===== config.mk =====
export PLATFORM = asap7
export DESIGN_NAME = swap_pair_monitor
export DESIGN_NICKNAME = d
export VERILOG_FILES = /design/src/rtl/swap_pair_monitor.sv
export SDC_FILE = /design/constraint.sdc
export NUM_CORES = 1
export LEC_CHECK = 0
export BUFFER_PORTS_ARGS = -buffer_cell BUFx2_ASAP7_75t_R
export CAP_MARGIN = 20
export CORE_MARGIN = 0.5
export CORE_UTILIZATION = 54
export CORNER = BC
export CTS_BUF_LIST = BUFx2_ASAP7_75t_R BUFx4_ASAP7_75t_R BUFx8_ASAP7_75t_R
export DETAILED_ROUTE_END_ITERATION = 16
export GPL_TIMING_DRIVEN = 0
export PLACE_DENSITY = 0.78
export RECOVER_POWER = 25
export SLEW_MARGIN = 10
export SYNTH_ARGS = -nofsm -noshare
export SYNTH_HDL_FRONTEND = slang
export SYNTH_SLANG_ARGS = --single-unit

===== constraint.sdc =====
# times in ps, capacitances in fF
create_clock -name clk -period 290 [get_ports clk]
set_input_delay 14.5 -clock clk [delete_from_list [all_inputs] [get_ports clk]]
set_output_delay 14.5 -clock clk [all_outputs]
set_load 1 [all_outputs]

===== src/rtl/swap_pair_monitor.sv =====
// -----------------------------------------------------------------------------
// swap_pair_monitor
//
// Checking end of the two-bit registered a/b swap stage. Every cycle the
// monitor is enabled it predicts the DUT output pair for the current input
// pair (swapped or passed through), delays the prediction by LATENCY cycles
// and compares it with the DUT outputs. It counts comparisons and mismatches,
// keeps a sticky error flag and records where the first mismatch happened.
// It only observes the DUT and never drives it.
//
// Parameters:
//   LATENCY  DUT input-to-output delay in cycles (1..8)
//   CW       width of chk_cnt, err_cnt and first_err_idx
//   MAX_ERR  error count that forces HALT; 0 disables halting
//
// Ports:
//   clk             in   clock, rising edge
//   rst             in   synchronous active-high reset
//   en              in   1 = push a check every cycle, 0 = stop and drain
//   mode            in   0 = swap, 1 = pass (captured when leaving IDLE)
//   a_i, b_i        in   pair presented to the DUT this cycle
//   a_o, b_o        in   DUT outputs
//   busy            out  high in RUN or DRAIN
//   halted          out  high in HALT
//   err             out  sticky mismatch flag
//   err_cnt         out  mismatching comparisons, saturating
//   chk_cnt         out  comparisons performed, saturating
//   first_err_idx   out  chk_cnt value at the first mismatch
//   first_err_bits  out  {a mismatch, b mismatch} at the first mismatch
// -----------------------------------------------------------------------------
module swap_pair_monitor #(
  parameter int LATENCY = 1,
  parameter int CW      = 16,
  parameter int MAX_ERR = 8
) (
  input  logic          clk,
  input  logic          rst,
  input  logic          en,
  input  logic          mode,
  input  logic          a_i,
  input  logic          b_i,
  input  logic          a_o,
  input  logic          b_o,
  output logic          busy,
  output logic          halted,
  output logic          err,
  output logic [CW-1:0] err_cnt,
  output logic [CW-1:0] chk_cnt,
  output logic [CW-1:0] first_err_idx,
  output logic [1:0]    first_err_bits
);

  typedef enum logic [1:0] {
    ST_IDLE  = 2'd0,
    ST_RUN   = 2'd1,
    ST_DRAIN = 2'd2,
    ST_HALT  = 2'd3
  } state_t;

  localparam logic [CW-1:0] CNT_MAX   = {CW{1'b1}};
  localparam logic [31:0]   MAX_ERR_U = 32'(MAX_ERR);

  // Expected DUT output pair {a_o, b_o} for a given mode and input pair.
  function automatic logic [1:0] exp_pair(input logic m, input logic a, input logic b);
    logic [1:0] p;
    if (m) begin
      p = {a, b};
    end else begin
      p = {b, a};
    end
    return p;
  endfunction

  // Increment that sticks at all-ones instead of wrapping.
  function automatic logic [CW-1:0] sat_inc(input logic [CW-1:0] v);
    logic [CW-1:0] r;
    if (v == CNT_MAX) begin
      r = v;
    end else begin
      r = v + {{(CW-1){1'b0}}, 1'b1};
    end
    return r;
  endfunction

  state_t             r_state;
  logic               r_mode;
  logic [LATENCY-1:0] r_pipe_v;
  logic [LATENCY-1:0] r_pipe_a;
  logic [LATENCY-1:0] r_pipe_b;
  logic               r_busy;
  logic               r_halted;
  logic               r_err;
  logic [CW-1:0]      r_err_cnt;
  logic [CW-1:0]      r_chk_cnt;
  logic [CW-1:0]      r_first_idx;
  logic [1:0]         r_first_bits;

  logic               w_push;
  logic               w_mode_sel;
  logic [1:0]         w_head;
  logic [LATENCY-1:0] w_pipe_v_nxt;
  logic [LATENCY-1:0] w_pipe_a_nxt;
  logic [LATENCY-1:0] w_pipe_b_nxt;
  logic               w_cmp;
  logic [1:0]         w_miss;
  logic               w_mismatch;
  logic [CW-1:0]      w_chk_nxt;
  logic [CW-1:0]      w_errc_nxt;
  logic               w_err_nxt;
  logic [CW-1:0]      w_fidx_nxt;
  logic [1:0]         w_fbits_nxt;
  logic [31:0]        w_errc_ext;
  logic               w_halt_hit;

  // Head entry, pipeline shift values, tail comparison and counter updates.
  always_comb begin
    w_push       = 1'b0;
    w_mode_sel   = r_mode;
    w_head       = 2'b00;
    w_pipe_v_nxt = {LATENCY{1'b0}};
    w_pipe_a_nxt = {LATENCY{1'b0}};
    w_pipe_b_nxt = {LATENCY{1'b0}};
    w_cmp        = 1'b0;
    w_miss       = 2'b00;
    w_mismatch   = 1'b0;
    w_chk_nxt    = r_chk_cnt;
    w_errc_nxt   = r_err_cnt;
    w_err_nxt    = r_err;
    w_fidx_nxt   = r_first_idx;
    w_fbits_nxt  = r_first_bits;
    w_errc_ext   = 32'd0;
    w_halt_hit   = 1'b0;

    // Pushing is only possible while running or on the edge that starts a run.
    if ((r_state == ST_IDLE) || (r_state == ST_RUN)) begin
      w_push = en;
    end else begin
      w_push = 1'b0;
    end

    // On the starting edge the live mode input is the one being captured.
    if (r_state == ST_IDLE) begin
      w_mode_sel = mode;
    end else begin
      w_mode_sel = r_mode;
    end

    w_head = exp_pair(w_mode_sel, a_i, b_i);

    w_pipe_v_nxt    = r_pipe_v << 1'b1;
    w_pipe_a_nxt    = r_pipe_a << 1'b1;
    w_pipe_b_nxt    = r_pipe_b << 1'b1;
    w_pipe_v_nxt[0] = w_push;
    w_pipe_a_nxt[0] = w_head[1];
    w_pipe_b_nxt[0] = w_head[0];

    // HALT (and IDLE, which never holds valid entries) performs no compares.
    if ((r_state == ST_RUN) || (r_state == ST_DRAIN)) begin
      w_cmp = r_pipe_v[LATENCY-1];
    end else begin
      w_cmp = 1'b0;
    end

    w_miss     = {r_pipe_a[LATENCY-1] ^ a_o, r_pipe_b[LATENCY-1] ^ b_o};
    w_mismatch = w_cmp && (w_miss != 2'b00);

    if (w_cmp) begin
      w_chk_nxt = sat_inc(r_chk_cnt);
    end else begin
      w_chk_nxt = r_chk_cnt;
    end

    if (w_mismatch) begin
      w_errc_nxt = sat_inc(r_err_cnt);
      w_err_nxt  = 1'b1;
      // Only the first mismatch of a run is recorded; later ones just count.
      if (!r_err) begin
        w_fidx_nxt  = r_chk_cnt;
        w_fbits_nxt = w_miss;
      end else begin
        w_fidx_nxt  = r_first_idx;
        w_fbits_nxt = r_first_bits;
      end
    end else begin
      w_errc_nxt = r_err_cnt;
      w_err_nxt  = r_err;
    end

    // Halt is judged on the post-increment count so the last error is counted.
    w_errc_ext = 32'(w_errc_nxt);
    if ((MAX_ERR_U != 32'd0) && w_mismatch && (w_errc_ext >= MAX_ERR_U)) begin
      w_halt_hit = 1'b1;
    end else begin
      w_halt_hit = 1'b0;
    end
  end

  // Control FSM, expectation pipeline, counters and registered outputs.
  always_ff @(posedge clk) begin
    if (rst) begin
      r_state      <= ST_IDLE;
      r_mode       <= 1'b0;
      r_pipe_v     <= {LATENCY{1'b0}};
      r_pipe_a     <= {LATENCY{1'b0}};
      r_pipe_b     <= {LATENCY{1'b0}};
      r_busy       <= 1'b0;
      r_halted     <= 1'b0;
      r_err        <= 1'b0;
      r_err_cnt    <= {CW{1'b0}};
      r_chk_cnt    <= {CW{1'b0}};
      r_first_idx  <= {CW{1'b0}};
      r_first_bits <= 2'b00;
    end else begin
      r_pipe_v <= w_pipe_v_nxt;
      r_pipe_a <= w_pipe_a_nxt;
      r_pipe_b <= w_pipe_b_nxt;

      // A fresh run starts from clean counters; otherwise take the update.
      if ((r_state == ST_IDLE) && en) begin
        r_err        <= 1'b0;
        r_err_cnt    <= {CW{1'b0}};
        r_chk_cnt    <= {CW{1'b0}};
        r_first_idx  <= {CW{1'b0}};
        r_first_bits <= 2'b00;
      end else begin
        r_err        <= w_err_nxt;
        r_err_cnt    <= w_errc_nxt;
        r_chk_cnt    <= w_chk_nxt;
        r_first_idx  <= w_fidx_nxt;
        r_first_bits <= w_fbits_nxt;
      end

      case (r_state)
        ST_IDLE: begin
          if (en) begin
            r_state  <= ST_RUN;
            r_mode   <= mode;
            r_busy   <= 1'b1;
            r_halted <= 1'b0;
          end else begin
            r_state  <= ST_IDLE;
            r_busy   <= 1'b0;
            r_halted <= 1'b0;
          end
        end
        ST_RUN: begin
          if (w_halt_hit) begin
            r_state  <= ST_HALT;
            r_busy   <= 1'b0;
            r_halted <= 1'b1;
          end else if (!en) begin
            r_state  <= ST_DRAIN;
            r_busy   <= 1'b1;
            r_halted <= 1'b0;
          end else begin
            r_state  <= ST_RUN;
            r_busy   <= 1'b1;
            r_halted <= 1'b0;
          end
        end
        ST_DRAIN: begin
          if (w_halt_hit) begin
            r_state  <= ST_HALT;
            r_busy   <= 1'b0;
            r_halted <= 1'b1;
          end else if (en) begin
            r_state  <= ST_RUN;
            r_busy   <= 1'b1;
            r_halted <= 1'b0;
          end else if (w_pipe_v_nxt == {LATENCY{1'b0}}) begin
            r_state  <= ST_IDLE;
            r_busy   <= 1'b0;
            r_halted <= 1'b0;
          end else begin
            r_state  <= ST_DRAIN;
            r_busy   <= 1'b1;
            r_halted <= 1'b0;
          end
        end
        ST_HALT: begin
          r_state  <= ST_HALT;
          r_busy   <= 1'b0;
          r_halted <= 1'b1;
        end
        default: begin
          r_state  <= ST_IDLE;
          r_busy   <= 1'b0;
          r_halted <= 1'b0;
        end
      endcase
    end
  end

  assign busy           = r_busy;
  assign halted         = r_halted;
  assign err            = r_err;
  assign err_cnt        = r_err_cnt;
  assign chk_cnt        = r_chk_cnt;
  assign first_err_idx  = r_first_idx;
  assign first_err_bits = r_first_bits;

endmodule

# Word level (Yosys, flattened, before mapping)

Cells that the tools add are included.

$mul: 0
Add/subtract/negate cells: 2
Shift-type cells: 0
Equality and inequality tests: 5
Divide/modulo/power cells: 0
Bitwise gates (word level): 4
Magnitude comparators: 1
Reductions and logical operators: 12
Multiplexer cells: 22

Operators with widths:

| kind                                                                                  | number |
|---|---|
| 16-bit by 1-bit adder with 16-bit output (second input constant)                      | 2 |
| 16-bit == test (second input constant)                                                | 2 |
| 16-bit 2-to-1 mux                                                                     | 2 |
| 16-bit by 4-bit greater-or-equal comparator with 1-bit output (second input constant) | 1 |
| 2-bit 2-to-1 mux                                                                      | 6 |
| 1-bit 2-to-1 mux                                                                      | 11 |
| 2-bit one-hot mux with 4 select lines                                                 | 1 |
| 2-bit AND reduction                                                                   | 3 |
| 2-bit == test (second input constant)                                                 | 2 |
| 1-bit one-hot mux with 4 select lines                                                 | 1 |
| 2-bit OR reduction                                                                    | 2 |
| 1-bit logical AND                                                                     | 3 |
| 1-bit one-hot mux with 3 select lines                                                 | 1 |
| 2-bit by 1-bit == test with 1-bit output (second input constant)                      | 1 |
| 2-bit logical NOT                                                                     | 1 |
| 1-bit logical OR                                                                      | 2 |
| 1-bit NOT                                                                             | 2 |
| 2-bit nonzero test                                                                    | 1 |
| 1-bit bitwise XOR                                                                     | 2 |

Bits in read-only memories: 0
Output and inout port bits: 53
Bits in registers: 59
Memories kept: 0
Bits of input ports: 8
Latch bits: 0
Memory bits (writable): 0

# Longest topological paths before layout

Gate-level depths: netlist of the first run.

Depth in word-level cells: 10
Gate-level depth with buffers: 9

# Worst setup path before layout of the first run

Ideal clock, no wire load.

Path kind: reg-to-reg
Start: register r_chk_cnt[2] (netlist: chk_cnt[2])
End: register r_chk_cnt[9] (netlist: chk_cnt[9])
Data arrival time: 230.5 ps
Path buffers: 1
Period minus slack after synthesis: 245.4 ps
Required time: 275.1 ps
Cell stages (with the launch flop): 9
Setup time: 14.9 ps
Setup slack: 44.6 ps
Cell sequence: DFFHQNx1 -> BUFx6f -> OR5x1 -> OR5x1 -> OAI21x1 -> OR2x2 -> OR3x2 -> XNOR2x2 -> AND2x4

Longest elaborated chain between the ends: 3
Elaborated cells on any way between the ends: 4
Classes of those cells: add/sub (1); eq/ne (1); bitwise (1); reduce/logical (1)

RTL lines:

| what                                                                                             | RTL line | RTL |
|---|---|---|
| start, declared                                                                                  | 94       | `logic [CW-1:0] r_chk_cnt;` |
| start signal, assigned                                                                           | 210      | `r_chk_cnt <= {CW{1'b0}};` |
| start signal, assigned                                                                           | 222      | `r_chk_cnt <= {CW{1'b0}};` |
| start signal, assigned                                                                           | 228      | `r_chk_cnt <= w_chk_nxt;` |
| parallel branches: the longest is 3 deep, another holds 16-bit by 1-bit adder with 16-bit output | --       |  |

Parallel ways; which one is timed is not known.
A chain may end at the register's enable or synchronous reset.

# Final worst setup path of the first run

Start: register r_err_cnt[6] (netlist: err_cnt[6])
End: register r_halted (netlist: halted)

Longest elaborated chain between the ends: 8
Elaborated cells on any way between the ends: 9
Classes of those cells: add/sub (1); order compare (1); eq/ne (1); mux (5); reduce/logical (1)

RTL lines:

| what                                                                       | RTL line | RTL |
|---|---|---|
| start, declared                                                            | 93       | `logic [CW-1:0] r_err_cnt;` |
| start signal, assigned                                                     | 209      | `r_err_cnt <= {CW{1'b0}};` |
| start signal, assigned                                                     | 221      | `r_err_cnt <= {CW{1'b0}};` |
| start signal, assigned                                                     | 227      | `r_err_cnt <= w_errc_nxt;` |
| 16-bit by 1-bit adder with 16-bit output or 16-bit == test (tied branches) | 80, 77   |  |
| 16-bit 2-to-1 mux                                                          | 77       | `if (v == CNT_MAX) begin` |
| 16-bit 2-to-1 mux *                                                        | 173      | `if (w_mismatch) begin` |
| 16-bit by 4-bit greater-or-equal comparator with 1-bit output *            | 191      | `if ((MAX_ERR_U != 32'd0) && w_mismatch && (w_errc_ext >= MAX_ERR_U)) begin` |
| 1-bit logical AND *                                                        | 191      |  |
| 1-bit 2-to-1 mux *                                                         | 191      |  |
| 1-bit 2-to-1 mux *                                                         | 262      | `if (w_halt_hit) begin` |
| 1-bit one-hot mux with 3 select lines *                                    | 233      | `case (r_state)` |
| end signal, assigned                                                       | 239      | `r_halted <= 1'b0;` |
| end signal, assigned                                                       | 265      | `r_halted <= 1'b1;` |
| end signal, assigned                                                       | 269      | `r_halted <= 1'b0;` |
| end, declared                                                              | 91       | `logic r_halted;` |

Every way passes the cells marked *; elsewhere a longest branch is shown, timed or not.

==> impl_metrics.ini, run 1 <==
[layout]
drive_gt1_frac = 0.4253
final_nets = 445
diodes = 0
area_growth_pct = 17.68
fin_util = 0.6577
design_area_um2 = 53.48

[clocking]
cts_buffers = 9
cts_resized = 0
root_buffer = BUFx2
clkLatencyLatePin_ps = 46
clk_pin_slew_worst_paths_ps = 25
cts_hold_buf = 6
post-cts-setup-buffers = 0
cts_tree = built
cts_sinks = 59
htreeDepth = 3
clock_path_buffers = 2

[sta]
fin_crit_ps = 262.1
grt_setup_unrepaired = false
fin_crit_sh = 0.9037
skew_ps = 4.486
maxSlewViolCount = 0
fin_tns_setup_ps = 0
max_freq_ghz = 3.816
worst_slew_pin_slew_ps = 73.94
finalSetupViolCount = 0
final.hold.worst_slack_ps = 4.021
final-hold-violation-count = 0
maxSlewHeadroom = 0.7689

[logic_synthesis]
synthArstFlopShare = 0
synth_nets = 368
synth_top_area_cell = DFFHQNx1
synth_cell_types = 37
syn_area_per_cell_um2 = 0.1262
synth_top_cells_by_count = DFFHQNx1 (59), INVx1 (57), OR3x1 (31)
ys_seq_area_frac = 0.3786
synth_cells = 360
yosys.area.top_type_share = 0.3786
ys_top_cells_by_area = DFFHQNx1 (38%), OR3x1 (6.0%), INVx1 (5.5%)
yosysMostFrequentCell = DFFHQNx1
yosysWarnings = 1
synth_area_um2 = 45.45
synthFlopType = DFFHQNx1
synth-seq-cells = 59

[worst_setup_path]
slowest_stage = DFFHQNx1
arrival_ps = 300
worstPathRequired_ps = 328
crit_family = simple AND/OR/NAND/NOR gates
max_stage_delay_ps = 57
crit_path_cell_trace = OR4x1, OR4x1, BUFx3, NOR2x1, AO221x1, OR5x1, OA31x2, OA21x2
worstSetupEndpointType = register
crit_fanout = 9
crit_buf_inv = 1
path_class = reg -> reg
start_kind = register
critPathMostFrequentCell = OR4x1

[place]
port_buffers = 60
placed_cell_area_um2 = 51.74
gp_congestion = 0.5477
dpl.hpwl_um = 640

[power]
leakagePower_uw = 0.03653
p_seq_frac = 0.557
power.switching_uw = 157.9
intPower_uw = 406.0
p_comb_frac = 0.097
ir_drop_mv = 2.492
power.density_nw_per_um2 = 10540
clockPowerShare = 0.346
swShare = 0.2800

[run_status]
status = complete, no violations

[floorplanning]
die_h_um = 10.17
die-area_um2 = 103.5
io_pins = 61
core_area_um2 = 81.31
die_w_um = 10.17
start_util = 0.5589
rows = 33

[run]
maxCapViolCount = 0

[route]
final_antenna_net_count = 0
dr.first_iter.drc_count = 73
vias = 3407
wl_m2_um = 330
wirelength_um = 854
drtPass1Iterations = 3
drc = 0
vias_per_cell = 6.707
avgRoutedWirePerCell_um = 1.681
wl_m3_um = 410
m4_length_um = 82

[grt]
grt_pass1_vias = 3184
grt_pass1_wl_mm = 1.404
grt_max_degree = 12
globalRouteTotalUtil = 0.1082
grt_remaining_overflow = 0

[hold_path]
holdCritPathClass = in -> reg
registers in the layout (all words and copies together), names as in the netlist:
register	flops
busy	1
chk_cnt	16
err	1
err_cnt	16
first_err_bits	2
first_err_idx	16
halted	1
r_mode	1
r_pipe_a	1
r_pipe_b	1
r_pipe_v	1
r_state	2
per-layer routing:
layer / global-route usage / vias to the layer above / part of all wire
M7: 0 / - / 0
M6: 0 / 0 / 0
M5: 0.03938 / 0 / 0.035
M4: 0.02585 / 39 / 0.096
M3: 0.2173 / 191 / 0.48
M2: 0.2454 / 1810 / 0.39
M1: - / 1367 / -
placed cells by master (no fill, tap or decap), types with 3 or more instances in the layout:
cell and n:
XNOR2x1 4, AND2x2 18, NOR2x1 11, OR5x1 7, AND5x1 3, AND3x1 17
AO21x1 12, NAND2x1 18, OR3x1 31, INVx3 3, AOI211x1 3, DFFHQNx1 59
XNOR2x2 13, INVx1 57, OR2x2 16, OA211x2 19, OA21x2 9, OR4x1 11
BUFx6f 3, OAI21x1 9, BUFx3 4, BUFx2 86, AOI21x1 6
tightest hold or removal path, cell delays in order:
cell	delay (ps)
BUFx2	10
BUFx2	17
AOI211x1	9
INVx1	6
NAND2x1	5
power groups by stage:
stage               sequential (µW)  combinational [µW]  clock (µW)
global placement                327                52.1           0
floorplan                       327                41.2           0
detailed placement              327                52.7           0
global route                    315                57.1         207
CTS                             314                54.6         198
finish                          314                54.5         195
worst paths after layout:
check        cells after the start  slack (ps)                     from                  endpoint
max reg2reg                      8          28    err_cnt[6]$_SDFF_PP0_         halted$_SDFF_PP0_
max                              8          28    err_cnt[6]$_SDFF_PP0_         halted$_SDFF_PP0_
min reg2reg                      2          45  chk_cnt[9]$_SDFFE_PP0P_  chk_cnt[10]$_SDFFE_PP0P_
min                              5           4                      rst     r_state[1]$_SDFF_PP0_
metrics by stage:
stage          worst slack (ps)  cells  total power, µW
2_1_floorplan             44.57    360            367.7
3_3_place_gp              29.90    486            378.8
3_5_place_dp              28.88    486            379.5
4_1_cts                   30.07    508            566.5
5_1_grt                   22.00    508            578.5
6_report                  27.94    508            563.9
layout make-up:
class                   instances  area (µm²)
flip-flops and latches         59       17.20
clock buffers                  10      0.8311
inverters                      57       2.493
multi-input cells             226       24.14
plain buffers                  18       1.589
clock inverters                 6      0.4811
fillers                       451       27.83
repair buffers                 66       4.811
well taps                      66       1.925
logic make-up (layout without fill, tap and decap cells):
| logic type | Yosys count | after routing | synth area share |
|---|---|---|---|
| compound gates | 65 | 65 | 0.1697 |
| xor+xnor | 19 | 19 | 0.06833 |
| simple gates | 142 | 142 | 0.2932 |
| flops | 59 | 59 | 0.3786 |
| buf+inv | 75 | 157 | 0.09015 |
No activity file was read; power rests on OpenSTA's default activity.
==> inputs of run 2 (changes only) <==
- CORE_UTILIZATION: 54 -> 63
- PLACE_DENSITY: 0.78 -> 0.89
- RECOVER_POWER: 25 -> not set
- clock period: 290 -> 330 ps (I/O delays scaled with it)
==> run 2 against run 1 <==
  * Critical path depth stayed put
  * Maximum frequency is 1.1% lower
  * Setup slack better by 37 ps
  * Combinational power is 13% lower
  * Flip-flop and latch count unchanged
  * Total power shrank 15%
  * Register-to-register slack improved by 37 ps
  * Global-route usage is 1.2 points higher
  * Sequential power shrank 12%
  * Via count is 0.38% higher
  * Final cell count down 0.79%
  * Critical endpoint is now chk_cnt[9]$_SDFFE_PP0P_
  * Largest cell class unchanged
  * Largest power group unchanged
==> impl_metrics.ini, run 2 (synthesized netlist as in run 1, its figures left out) <==
[floorplanning]
die_h_um = 9.493
die-area_um2 = 90.12
die_w_um = 9.493
core_area_um2 = 70.51
rows = 31
io_pins = 61
start_util = 0.6445

[clocking]
cts_tree = built
clock_path_buffers = 2
clk_pin_slew_worst_paths_ps = 24
htreeDepth = 3
cts_sinks = 59
cts_buffers = 9
clkLatencyLatePin_ps = 46
root_buffer = BUFx2

[layout]
seq_area_um2 = 17.20
fin_util = 0.7552
drive_gt1_frac = 0.4253
final_cell_mix = BUFx2 (85), DFFHQNx1 (59), INVx1 (57), OR3x1 (31), OA211x2 (19)
multi_input_area_um2 = 24.14
area_growth_pct = 17.16
diodes = 0
mostFrequentLayoutCell = BUFx2
fillers = 373
final_nets = 445

[grt]
globalRouteTotalUtil = 0.1199
grt_max_degree = 12
grt_remaining_overflow = 0
grt_pass1_vias = 3136
grt_pass1_wl_mm = 1.364

[sta]
maxSlewHeadroom = 0.7691
fin_crit_ps = 265.0
worst_slew_pin_slew_ps = 73.90
fin_tns_setup_ps = 0
fin_crit_sh = 0.8029
finalWorstSetupSlack_ps = 65.05
finalSetupViolCount = 0
grt_setup_unrepaired = false
max_freq_ghz = 3.774
maxSlewViolCount = 0
skew_ps = 4.561
final-hold-violation-count = 0

[power]
ir_drop_mv = 2.049
power.density_nw_per_um2 = 9047
power.total_uw = 481.7
leakagePower_uw = 0.03644

[route]
drc = 0
final_antenna_net_count = 0
avgRoutedWirePerCell_um = 1.639
vias_per_cell = 6.786
dr.first_iter.drc_count = 32
drtPass1Iterations = 3
wirelength_um = 826
vias = 3420

[worst_setup_path]
start_kind = register
worstPathRequired_ps = 368
path_class = reg -> reg
worstSetupEndpointType = register
max_stage_delay_ps = 43
crit_path_cell_trace = BUFx6f, OR5x1, OR5x1, OAI21x1, OR2x2, OR3x2, XNOR2x2, AND2x4
arrival_ps = 303
slowest_stage = OR5x1
critPathMostFrequentCell = OR5x1
crit_fanout = 9

[place]
gp_congestion = 0.5550
dpl.hpwl_um = 629.2
dp_slack_ps = 67.18
port_buffers = 60

[hold_path]
holdCritPathClass = in -> reg

[run_status]
status = complete, no violations

[run]
maxCapViolCount = 0
## run 2: cell count changes in the layout (fill, tap and decap cells not counted)
| cell | before | now |
|---|---|---|
| INVx3 | 3 | 2 |
| BUFx8 | 1 | 0 |
| BUFx2 | 86 | 85 |
| BUFx3 | 4 | 5 |
| INVx2 | 1 | 3 |
## run 2: metal layers
layer / global-route usage / up-vias / wire [µm]
M1: - / 1366 / -
M2: 0.2637 / 1782 / 298
M3: 0.2462 / 230 / 413
M4: 0.03961 / 42 / 90
M5: 0.03305 / 0 / 23
M6: 0 / 0 / 0
M7: 0 / - / 0
## run 2: layout make-up
| class | count | share of cell area |
|---|---|---|
| multi-input cells | 226 | 0.4535 |
| inverters | 57 | 0.04682 |
| clock buffers | 9 | 0.01232 |
| flip-flops and latches | 59 | 0.3231 |
| clock inverters | 7 | 0.009858 |
| plain buffers | 18 | 0.03012 |
| repair buffers | 66 | 0.09036 |
| well taps | 62 | 0.03395 |
## run 2: report_power, final
| group | total (µW) | internal, µW | switching (µW) |
|---|---|---|---|
| combinational | 47.6 | 22.5 | 25.0 |
| clock | 158 | 47.2 | 111 |
| sequential | 276 | 274 | 2.37 |
## run 2: stage by stage
step	hold WS, ps	instances	instance area (µm²)
final	6.401	504	53.25
after global routing	4.091	504	53.25
after CTS	5.097	504	53.25
after detailed placement	36.07	482	51.63
after global placement	35.74	482	51.63
after floorplan	17.05	360	45.45
## run 2: what timing repair did
item                      CTS  global route
hold buffers                6             0
resized for setup           0             0
hold endpoints to repair    8             0
setup buffers               0             0
## run 2: worst paths after layout
path / slack, ps / cells after the start / endpoint / startpoint
min reg2reg: 47 / 2 / chk_cnt[10]$_SDFFE_PP0P_ / chk_cnt[9]$_SDFFE_PP0P_
max reg2reg: 65 / 8 / chk_cnt[9]$_SDFFE_PP0P_ / chk_cnt[2]$_SDFFE_PP0P_
max: 65 / 8 / chk_cnt[9]$_SDFFE_PP0P_ / chk_cnt[2]$_SDFFE_PP0P_
min: 6 / 5 / r_state[1]$_SDFF_PP0_ / rst
## run 2: critical path, delay by kind of cell (launching register included)
kind / cells / cell delay, ps
flip-flops: 1 / 41
AND/OR/NAND/NOR: 5 / 143
buffers and inverters: 1 / 17
AO/OA/AOI/OAI: 1 / 30
XOR/XNOR: 1 / 22
==> inputs of run 3 (changes only) <==
- ABC_AREA: not set -> 1
- CORE_UTILIZATION: 63 -> 58
- PLACE_DENSITY: 0.89 -> 0.83
- clock period: 330 -> 246 ps (I/O delays scaled with it)
==> run 3 against run 2 <==
  * Synthesized cell count is 6.9% higher
  * Routed wire length is 6.4% higher
  * Total power is 40% higher
  * Combinational power is 62% higher
  * Hold slack worse by 1.5 ps
  * Sequential power is 34% higher
  * Setup slack worse by 62 ps
  * Via count is 2.4% higher
  * Die area is 9.8% higher
  * Critical endpoint is now busy$_SDFF_PP0_
  * Largest cell class unchanged
==> impl_metrics.ini, run 3 <==
[run_status]
status = complete, no violations

[place]
dpl.hpwl_um = 635.9
dp_slack_ps = -15.33
gp_congestion = 0.5291
port_buffers = 60

[route]
drc = 0
wl_m3_um = 434
wirelength_um = 879
dr.first_iter.drc_count = 25
vias = 3501
wl_m2_um = 344
m4_length_um = 68
avgRoutedWirePerCell_um = 1.564
vias_per_cell = 6.230
drtPass1Iterations = 5
final_antenna_net_count = 0

[logic_synthesis]
synth_cells = 385
synth-seq-cells = 59
synth_area_um2 = 46.44
synth_cell_types = 27
syn_area_per_cell_um2 = 0.1206
synthArstFlopShare = 0
synth_nets = 393
ys_seq_area_frac = 0.3705
synth_top_cells_by_count = INVx1 (71), DFFHQNx1 (59), NAND2x1 (49)
yosysWarnings = 1
yosys.area.top_type_share = 0.3705
ys_top_cells_by_area = DFFHQNx1 (37%), NAND2x1 (9.2%), NOR2x1 (9.0%)
yosysMostFrequentCell = INVx1
synth_top_area_cell = DFFHQNx1
synthFlopType = DFFHQNx1

[clocking]
cts_sinks = 59
clkLatencyLatePin_ps = 46
htreeDepth = 3
clock_path_buffers = 2
clk_pin_slew_worst_paths_ps = 26
cts_tree = built
root_buffer = BUFx2
cts_buffers = 9

[grt]
grt_remaining_overflow = 0
grt_max_degree = 13
grt_pass1_wl_mm = 1.386
globalRouteTotalUtil = 0.1094
grt_pass1_vias = 3168

[worst_setup_path]
startpoint = err_cnt[0]$_SDFF_PP0_
arrival_ps = 282
path_class = reg -> reg
r2r_cells = 12
worstPathRequired_ps = 285
crit_fanout = 6
rr_startpoint = err_cnt[0]$_SDFF_PP0_
timing.rr.end = busy$_SDFF_PP0_
worstSetupEndpointType = register
reg2reg_slack_ps = 3
setup.worst_path.end = busy$_SDFF_PP0_
start_kind = register

[floorplanning]
die_w_um = 9.947
start_util = 0.6069
io_pins = 61
die_h_um = 9.947
die-area_um2 = 98.94
rows = 32
core_area_um2 = 76.52

[hold_path]
holdCritPathClass = in -> reg
min_from = en

[sta]
max_freq_ghz = 4.108
finalWorstSetupSlack_ps = 2.577
fin_crit_sh = 0.9895
worst_slew_pin_slew_ps = 57.20
grt_setup_unrepaired = true
finalSetupViolCount = 0
final.hold.worst_slack_ps = 4.886
maxSlewViolCount = 0
fin_crit_ps = 243.4
skew_ps = 3.792
final-hold-violation-count = 0
maxSlewHeadroom = 0.8213

[layout]
area_growth_pct = 24.55
final_nets = 501
drive_gt1_frac = 0.4116
diodes = 0
mostFrequentLayoutCell = BUFx2
fillers = 402
final_cell_mix = BUFx2 (90), INVx1 (71), DFFHQNx1 (55), NAND2x1 (48), NOR2x1 (45)

[run]
maxCapViolCount = 0

[power]
clockPowerShare = 0.337
ir_drop_mv = 3.775
intPower_uw = 472.2
p_seq_frac = 0.549
power.switching_uw = 202.5
swShare = 0.3001
p_comb_frac = 0.114
power.density_nw_per_um2 = 11670
power.total_uw = 674.7
leakagePower_uw = 0.03924
run 3: changes by cell type in the layout (fill, tap and decap cells not counted), sizes merged, moves of 6 or more:
cell   change
NOR2      +40
NAND3      +6
OA21       +6
OR3       -34
BUF       +24
OR5        -7
NAND2     +37
INV       +15
OR4       -10
XNOR2     -15
AOI21     +17
OR2       -16
run 3: metal layers:
| metal | vias up | part of all wire | GRT usage |
|---|---|---|---|
| M5 | 3 | 0.032 | 0.03745 |
| M6 | 0 | 0.0034 | 0 |
| M2 | 1847 | 0.39 | 0.2519 |
| M4 | 41 | 0.077 | 0.03147 |
| M3 | 183 | 0.49 | 0.2127 |
| M1 | 1427 | - | - |
| M7 | - | 0 | 0 |
run 3: kinds of logic (layout without fill, tap and decap cells):
| group | Yosys count | in the layout | share of synthesized area |
|---|---|---|---|
| xor+xnor | 7 | 7 | 0.02418 |
| simple gates | 153 | 153 | 0.3193 |
| buf+inv | 84 | 197 | 0.08854 |
| compound gates | 82 | 82 | 0.1975 |
| flops | 59 | 59 | 0.3705 |
run 3: worst min path at each step:
stage | to | slack (ps) | depth (start not counted)
after floorplan | r_state[0]$_SDFF_PP0_ | 7 | 1
after detailed placement | r_state[1]$_SDFF_PP0_ | 26 | 2
final | r_pipe_v$_SDFF_PP0_ | 5 | 4
after CTS | r_pipe_v$_SDFF_PP0_ | 3 | 4
after global routing | busy$_SDFF_PP0_ | 3 | 4
after global placement | r_state[0]$_SDFF_PP0_ | 25 | 2
run 3: what timing repair did:
item,in CTS,in global routing
endpoints found under the setup margin,5,6
hold buffers,11,0
setup buffers,11,15
pin swaps,4,11
endpoints found under the hold margin,8,0
gates resized for setup,6,4
run 3: critical path: stages, from the launching register on:
cell and delay, ps:
DFFHQNx1 48, NOR2x2 20, NAND2x2 21, NOR2x2 20
NAND2x2 18, BUFx3 18, OAI21x1 9, AOI21x1 14
NAND3x1 10, NOR2x1 10, NAND2x1 9, AOI21x1 19
AND2x4 17
run 3: layout make-up:
cell class                 count  area (µm²)  area share
multi-input combinational    242       25.49      0.4406
sequential                    59       17.26      0.2985
timing repair buffer          97       7.625      0.1318
inverter                      73       3.237     0.05596
tap                           64       1.866     0.03227
buffer                        11      0.8748     0.01512
clock inverter                 7      0.8311     0.01437
clock buffer                   9      0.6561     0.01134
run 3: stage by stage:
step	cell area, µm²	std cells	setup TNS (ps)	util
after floorplan	46.44	385	0	-
after global placement	52.68	509	-45.13	0.6885
after detailed placement	52.68	509	-57.10	0.6885
after CTS	56.16	547	0	0.7340
after global routing	57.84	562	-24.07	0.7559
final	57.84	562	0	0.7559
run 3: power groups by stage:
| stage | logic, µW | registers (µW) | clock network (µW) |
|---|---|---|---|
| final | 77.2 | 370 | 227 |
| after global routing | 80.2 | 371 | 239 |
| after CTS | 72.4 | 371 | 227 |
| after detailed placement | 65.8 | 386 | 0 |
| after global placement | 64.9 | 385 | 0 |
| after floorplan | 52.1 | 385 | 0 |
